`config.mk`:
```
export PLATFORM = ihp-sg13g2
export DESIGN_NAME = pixel_scan_engine
export DESIGN_NICKNAME = d
export VERILOG_FILES = /design/src/rtl/pixel_pkg.sv /design/src/rtl/pixel_scan_engine_raster_counter.sv /design/src/rtl/pixel_scan_engine.sv
export SDC_FILE = /design/constraint.sdc
export NUM_CORES = 1
export LEC_CHECK = 0
export BUFFER_PORTS_ARGS = -buffer_cell sg13g2_buf_2
export CAP_MARGIN = 10
export CORE_MARGIN = 24
export CORE_UTILIZATION = 46
export DETAILED_ROUTE_END_ITERATION = 8
export PLACE_DENSITY_LB_ADDON = 0.12
export SLEW_MARGIN = 15
export SYNTH_ARGS = -nofsm -noshare
export SYNTH_HDL_FRONTEND = slang
export SYNTH_SLANG_ARGS = --single-unit
```
`constraint.sdc`:
```
create_clock -name clk -period 4.3 [get_ports clk]
set_input_delay 0 -clock clk [delete_from_list [all_inputs] [get_ports clk]]
set_output_delay 0 -clock clk [all_outputs]
set_load 0.005 [all_outputs]
```
`src/rtl/pixel_pkg.sv`:
```
// Shared mode/state encodings and destination-size helper for the pixel scan engine.
// Pure declarations; no logic of its own.
package pixel_pkg;

    localparam logic [1:0] MODE_COPY = 2'b00;
    localparam logic [1:0] MODE_ZOOM = 2'b01;
    localparam logic [1:0] MODE_DEC  = 2'b10;

    localparam logic [1:0] S_IDLE  = 2'd0;
    localparam logic [1:0] S_SCAN  = 2'd1;
    localparam logic [1:0] S_DRAIN = 2'd2;
    localparam logic [1:0] S_DONE  = 2'd3;

    typedef struct packed {
        logic [15:0] w;
        logic [15:0] h;
    } dims_t;

    // Mode 11 falls through to copy dimensions.
    function automatic dims_t dst_dims(input logic [1:0] mode, input int src_w, input int src_h);
        dims_t d;
        case (mode)
            MODE_ZOOM: begin d.w = 16'(src_w * 2); d.h = 16'(src_h * 2); end
            MODE_DEC:  begin d.w = 16'(src_w / 2); d.h = 16'(src_h / 2); end
            default:   begin d.w = 16'(src_w);     d.h = 16'(src_h);     end
        endcase
        return d;
    endfunction

endpackage

```
`src/rtl/pixel_scan_engine_raster_counter.sv`:
```
// Raster x/y scan counter: x fastest, wraps at limit_x; last flags (limit_x, limit_y).
// Advances one position per step; clr has priority; last is combinational.
module raster_counter #(
    parameter int W = 16
) (
    input  logic         clk,
    input  logic         reset,
    input  logic         clr,
    input  logic         step,
    input  logic [W-1:0] limit_x,
    input  logic [W-1:0] limit_y,
    output logic [W-1:0] x,
    output logic [W-1:0] y,
    output logic         last
);

    assign last = (x == limit_x) && (y == limit_y);

    always_ff @(posedge clk or negedge reset) begin
        if (!reset) begin
            x <= '0;
            y <= '0;
        end else if (clr) begin
            x <= '0;
            y <= '0;
        end else if (step) begin
            if (x == limit_x) begin
                x <= '0;
                y <= last ? '0 : y + W'(1);
            end else begin
                x <= x + W'(1);
            end
        end
    end

endmodule

```
`src/rtl/pixel_scan_engine.sv`:
```
// Scans destination pixels, reads mapped source pixel, writes it out; 1 pixel/clk.
// Write lags read by RD_LAT cycles; dropping enable aborts and flushes in-flight writes.
module pixel_scan_engine
    import pixel_pkg::*;
#(
    parameter int SRC_W  = 160,
    parameter int SRC_H  = 120,
    parameter int DATA_W = 8,
    parameter int ADDR_W = 17,
    parameter int RD_LAT = 1
) (
    input  logic              clk,
    input  logic              reset,
    input  logic              enable,
    input  logic [1:0]        mode,
    output logic              rd_en,
    output logic [ADDR_W-1:0] rd_addr,
    input  logic [DATA_W-1:0] rd_data,
    output logic              wr_en,
    output logic [ADDR_W-1:0] wr_addr,
    output logic [DATA_W-1:0] wr_data,
    output logic              busy,
    output logic              done
);

    localparam logic [RD_LAT-1:0] OUT_BIT = RD_LAT'(1) << (RD_LAT - 1);

    logic [1:0]        state;
    logic [1:0]        mode_q;
    dims_t             dims;
    logic [ADDR_W-1:0] dw, dh, dx, dy, sx, sy, di;
    logic              clr, step, last, abort;
    logic [RD_LAT-1:0] pv;
    logic [ADDR_W-1:0] pa [RD_LAT];

    assign dims  = dst_dims(mode_q, SRC_W, SRC_H);
    assign dw    = ADDR_W'(dims.w);
    assign dh    = ADDR_W'(dims.h);

    assign busy  = (state == S_SCAN) || (state == S_DRAIN);
    assign done  = (state == S_DONE);
    assign abort = busy && !enable;
    assign clr   = (state == S_IDLE) && enable;
    assign step  = (state == S_SCAN) && enable;

    raster_counter #(.W(ADDR_W)) u_raster (
        .clk     (clk),
        .reset   (reset),
        .clr     (clr),
        .step    (step),
        .limit_x (dw - ADDR_W'(1)),
        .limit_y (dh - ADDR_W'(1)),
        .x       (dx),
        .y       (dy),
        .last    (last)
    );

    always_comb begin
        sx = dx;
        sy = dy;
        case (mode_q)
            MODE_ZOOM: begin sx = dx >> 1; sy = dy >> 1; end
            MODE_DEC:  begin sx = dx << 1; sy = dy << 1; end
            default:   ;
        endcase
    end

    assign rd_en   = step;
    assign rd_addr = rd_en ? (sy * ADDR_W'(SRC_W) + sx) : '0;

    // Enable gates the write strobe so an abort suppresses the write in its own cycle.
    assign wr_en   = pv[RD_LAT-1] && enable;
    assign wr_addr = wr_en ? pa[RD_LAT-1] : '0;
    assign wr_data = wr_en ? rd_data : '0;

    always_ff @(posedge clk or negedge reset) begin
        if (!reset) begin
            state  <= S_IDLE;
            mode_q <= MODE_COPY;
            di     <= '0;
        end else begin
            if (clr)
                di <= '0;
            else if (step)
                di <= di + ADDR_W'(1);
            case (state)
                S_IDLE: if (enable) begin
                    mode_q <= mode;
                    state  <= S_SCAN;
                end
                S_SCAN: begin
                    if (!enable)
                        state <= S_IDLE;
                    else if (last)
                        state <= S_DRAIN;
                end
                S_DRAIN: begin
                    if (!enable)
                        state <= S_IDLE;
                    else if ((pv & ~OUT_BIT) == '0)
                        state <= S_DONE;
                end
                S_DONE: if (!enable) state <= S_IDLE;
                default: state <= S_IDLE;
            endcase
        end
    end

    // Destination index rides alongside the read through RD_LAT stages.
    always_ff @(posedge clk or negedge reset) begin
        if (!reset) begin
            pv <= '0;
            for (int i = 0; i < RD_LAT; i++)
                pa[i] <= '0;
        end else if (abort) begin
            pv <= '0;
        end else begin
            pv[0] <= rd_en;
            pa[0] <= di;
            for (int i = 1; i < RD_LAT; i++) begin
                pv[i] <= pv[i-1];
                pa[i] <= pa[i-1];
            end
        end
    end

endmodule
```
==> results of run 1 <==
Yosys cell counts, types with 4 or more instances:
cell type,instances
nor2_1,79
dfrbpq_1,73
nand2_1,67
o21ai_1,55
buf_1,54
inv_1,48
and2_1,44
mux2_1,41
a22oi_1,40
a21oi_1,37
xnor2_1,36
nor3_1,28
a21o_1,20
nand3_1,18
xor2_1,14
nand4_1,13
nand2b_1,12
a221oi_1,11
nor4_1,11
and3_1,10
nor2b_1,10
nand3b_1,9
buf_2,7
or2_1,6
or3_1,4
worst paths after layout:
| check | start | to | slack [ps] |
|---|---|---|---|
| max | mode_q[0] | rd_addr[16] | 1250 |
| min | rd_data[1] | wr_data[1] | 190 |
| max reg2reg | mode_q[1] | u_raster.y[16] | 1900 |
| min reg2reg | pa[4] | pa[4] | 290 |
| max in group asynchronous | reset | state[0] | 3250 |
| min in group asynchronous | reset | u_raster.y[11] | 350 |
cell families (layout without fill, tap and decap cells):
logic type,count (synthesis),after routing,synth area share
compound gates,163,163,0.162
simple gates,323,323,0.275
buf+inv,112,188,0.0751
flops,73,73,0.345
mux,41,41,0.0718
xor+xnor,50,50,0.0701
flip-flops by register name (all words and copies together) (netlist names):
| name | flops |
|---|---|
| di | 17 |
| mode_q | 2 |
| pa | 17 |
| pv | 1 |
| state | 2 |
| u_raster.x | 17 |
| u_raster.y | 17 |
worst max-delay path: stages (launching register included):
cell and delay (ps):
dfrbpq_1 220, buf_1 160, xnor2_1 190, buf_1 180
buf_1 200, nand2_2 120, and2_1 110, a221oi_1 270
nor3_1 130, xnor2_1 180, nand2_1 170, nand3_1 80
o21ai_1 100, nor4_1 200, nor3_2 90, a21oi_1 90
mux2_1 180, buf_2 80
placed cells by master, fill, tap and decap left out:
cell            n
nor2b_2         1
and3_1         10
a22oi_1        40
nand3b_1        9
buf_8           1
a21oi_1        37
xnor2_1        36
buf_1          54
and4_1          3
mux2_1         41
a21o_1         20
xor2_1         14
nand4_1        13
nor3_2          3
nand2_1        67
or4_1           3
nand3_1        18
or2_1           6
dlygate4sd3_1   4
inv_1          55
nor3_1         28
nand2_2         2
dfrbpq_1       73
or3_1           4
nor2_1         79
o21ai_1        55
buf_2          58
nor4_1         11
nand2b_1       12
nor2b_1        10
a221oi_1       11
and2_1         44
buf_16         16
routing by layer:
layer	wire length [um]	part of all wire	global-route usage
Metal2	11500	0.55	0.187
Metal3	8820	0.42	0.109
Metal4	545	0.026	0.000567
Metal5	0	0	0
per-stage QoR:
stage / util / cells / instance area [um^2] / setup slack [ps]
floorplan: - / 762 / 10400 / 2220
CTS: 0.526 / 838 / 11600 / 1270
finish: 0.526 / 838 / 11600 / 1250
detailed placement: 0.488 / 810 / 10800 / 1610
global placement: 0.488 / 810 / 10800 / 1670
global route: 0.526 / 838 / 11600 / 990
final cells by class:
cell class              count  area [um^2]  area share
inverters                  48          261      0.0225
clock buffers              17          749      0.0645
repair buffers            116          983      0.0847
flip-flops and latches     73         3580       0.308
multi-input cells         577         6010       0.517
clock inverters             7         38.1     0.00328
power by group:
part           internal, uW  total, uW  switching, uW
Sequential              955        972           16.8
Combinational           119        285            166
Clock                   561        791            230
Total                  1630       2050            413
==> impl_metrics.yaml, run 1 <==
run_status:
  status: "finished, violations left"
  failed_checks: "fanout limit"
routing:
  route.detailed.wl_per_inst_um: 24.9
  wl_um: 20800
  drt_iter0_drc: 240
  viasPerCell: 6.48
  drt.antenna.violating_nets: 0
  drc: 0
  vias: 5429
  drtPass1Iterations: 5
cts:
  cts.path.max_buffers: 2
  cts-root-buf: "buf_8"
  cts_resized: 0
  cts_buffers: 17
  cts_hold_repair.buffers: 4
  clk_latency_ps: 300
  clock-sinks: 73
  cts_tree: "built"
  cts.clk_slew.worst_paths_ps: 30
  post-cts-setup-buffers: 0
  htree_levels: 4
die:
  fp-row-count: 39
  pin_count: 59
  dieHeight_um: 198
  taps: 0
  dieWidth_um: 198
  initial_core_util: 0.469
  dieArea_um2: 39200
  coreArea_um2: 22100
worst_hold_path:
  min_path_cells: 3
  hp-class: "in -> out"
pwr:
  p_leak_uw: 0.714
  power_uw: 2050
  power_density_nw_per_um2: 176
  ir_drop_mv: 1.65
layout:
  drive_gt1_frac: 0.0967
  n_antenna_cell: 0
  area_growth_pct: 12.1
  nets: 846
  nFillCells: 1292
setup_path:
  arrival_ps: 3050
  criticalPathCategory: "reg -> out"
  worst-r2r-cell-count: 14
  start_kind: "flip-flop"
  worstSetupEndpointType: "output port"
  required_ps: 4300
  crit_fanout: 8
timing:
  period_share: 0.708
  tightest_slew_ps: 595
  min_period_ps: 3050
  final-hold-violation-count: 0
  fin_setup_tns_ps: 0
  whs_ps: 192
  setup_viol: 0
  maxSlewViolCount: 0
  max_freq_mhz: 328
  slew_headroom: 0.763
  drv_fanout: 1
  clock_skew_ps: 9.29
  rsz0062_at_grt: "false"
placed_design:
  dp_hpwl_um: 16700
  io_buffers: 58
  place_congestion: 0.499
synthesis:
  ys_types: 32
  syn_avg_cell_area_um2: 13.6
  netlist.top_cell.by_area: "dfrbpq_1"
  synth.area.top_cells: "dfrbpq_1 35%, mux2_1 7.2%, nor2_1 5.5%"
  yosys_warnings: 1
  synthCells: 762
  yosys.area.top_type_share: 0.345
  synth_seq_cells: 73
  synth_ff_type: "dfrbpq_1"
  syn_area_um2: 10400
  ys_seq_area_frac: 0.345
  syn_nets: 775
run:
  max-cap-violations: 0
grt:
  grt_pass1_wl_um: 33500
  overflow: 0
  antenna_found_initial: 0
  grt_pass1_vias: 5335
  grt_usage: 0.0720
  grt_max_degree: 17
No activity file was read; power rests on OpenSTA's default activity.
==> inputs of run 2 (changes only) <==
Clock period 4.3 ns to 2.6 ns, I/O delays scaled along.
==> impl_metrics.yaml, run 2 (synthesis gave the netlist of run 1 again) <==
run_status:
  status: "finished, violations left"
  failed_checks: "fanout limit"
layout:
  nets: 894
  seqCellArea_um2: 3580
  n_antenna_cell: 0
  nFillCells: 1273
  multi_input_area_um2: 6120
  final_cell_mix: "83 x buf_1, 76 x nor2_1, 76 x buf_2"
  drive_gt1_frac: 0.142
  layout_commonest_cell: "buf_1"
  area_growth_pct: 17.0
cts:
  clock-sinks: 73
  cts.clk_slew.worst_paths_ps: 30
  cts_tree: "built"
  cts.path.max_buffers: 2
  clk_latency_ps: 300
  cts_buffers: 17
  htree_levels: 4
  cts-root-buf: "buf_8"
placed_design:
  dp_hpwl_um: 16500
  place_congestion: 0.499
  io_buffers: 58
timing:
  setup_viol: 0
  tightest_slew_ps: 460
  rsz0062_at_grt: "true"
  final-hold-violation-count: 0
  fin_setup_tns_ps: 0
  min_period_ps: 2580
  period_share: 0.992
  maxSlewViolCount: 0
  drv_fanout: 1
  clock_skew_ps: 15.6
  max_freq_mhz: 388
  slew_headroom: 0.816
routing:
  route.detailed.wl_per_inst_um: 23.7
  vias: 5580
  wl_um: 21000
  viasPerCell: 6.30
  drt_iter0_drc: 346
  drtPass1Iterations: 4
  drc: 0
  drt.antenna.violating_nets: 0
die:
  coreArea_um2: 22100
  initial_core_util: 0.469
  dieWidth_um: 198
  dieArea_um2: 39200
  pin_count: 59
  fp-row-count: 39
  taps: 0
  dieHeight_um: 198
setup_path:
  arrival_ps: 2580
  critPathLaunch: "mode_q[1]"
  worstSetupEndpointType: "output port"
  crit_fanout: 8
  rr_startpoint: "di[0]"
  criticalPathCategory: "reg -> out"
  start_kind: "flip-flop"
  required_ps: 2600
pwr:
  power_density_nw_per_um2: 284
  power_uw: 3440
  ir_drop_mv: 8.89
  p_leak_uw: 0.687
grt:
  antenna_found_initial: 0
  grt_pass1_wl_um: 32700
  grt_usage: 0.0709
  grt_max_degree: 17
  overflow: 0
  grt_pass1_vias: 5325
worst_hold_path:
  hp-class: "in -> out"
  hp-start: "rd_data[1]"
run:
  max-cap-violations: 0
==> run 2: cell types whose count changed in the layout (fill, tap and decap cells not counted), moves of 2 or more <==
cell	change
nor2_1	-3
buf_2	+18
a21oi_1	-5
a21oi_2	+5
nand2_1	-5
nor4_2	+3
nor2b_1	-2
nor2b_2	+2
dfrbpq_1	-3
dfrbpq_2	+3
nor4_1	-3
nor2_2	+3
buf_1	+29
nand2_2	+5
==> run 2: metal layers <==
metal   GRT usage  wire length [um]  vias up
Metal4          0               682        0
Metal2      0.179             11200     2533
Metal3      0.112              9140      139
Metal1          -                 -     2908
Metal5          0                 0        -
==> run 2: area by class of cell <==
| cell class | instances | share of cell area |
|---|---|---|
| multi-input combinational | 577 | 0.505 |
| sequential | 73 | 0.295 |
| timing repair buffer | 164 | 0.113 |
| clock buffer | 17 | 0.0618 |
| inverter | 48 | 0.0217 |
| clock inverter | 7 | 0.00314 |
==> run 2: what timing repair did <==
| item | in CTS | in global routing |
|---|---|---|
| hold buffers | 4 | 0 |
| pin swaps | 14 | 21 |
| setup endpoints to repair | 2 | 3 |
| setup buffers | 20 | 19 |
| resized for setup | 13 | 29 |
| endpoints found under the hold margin | 8 | 0 |
==> run 2: path summary, 6_finish.rpt <==
kind | to | slack (ps) | cells after the start
max | rd_addr[16] | 20 | 16
min | wr_data[1] | 190 | 3
max reg2reg | di[15] | 400 | 12
min reg2reg | pa[15] | 280 | 2
max in group asynchronous | u_raster.x[1] | 1500 | 5
min in group asynchronous | u_raster.y[10] | 310 | 2
==> run 2: report_power, final <==
part	internal (uW)	switching, uW
Clock	928	380
Combinational	232	290
Sequential	1580	29.4
Total	2740	700
==> run 2: critical path: stages (launching register included) <==
cell and delay, ps:
dfrbpq_2 230, xnor2_1 190, buf_4 170, nand2_2 80, and2_2 120, a221oi_1 160
buf_2 130, or3_1 110, a21oi_2 70, nor3_2 160, nand3_1 100, o21ai_1 230
nor4_2 80, nor3_2 140, a21oi_2 80, mux2_1 140, buf_2 80
==> run 2: stage by stage <==
step	setup WS [ps]	hold slack, ps	cells	instance area, um^2	util
5_1_grt	-140	196	886	12100	0.549
6_report	19.6	190	886	12100	0.549
4_1_cts	26.9	193	868	11900	0.538
3_5_place_dp	138	192	820	10800	0.491
2_1_floorplan	517	58.3	762	10400	-
3_3_place_gp	236	187	820	10800	0.491
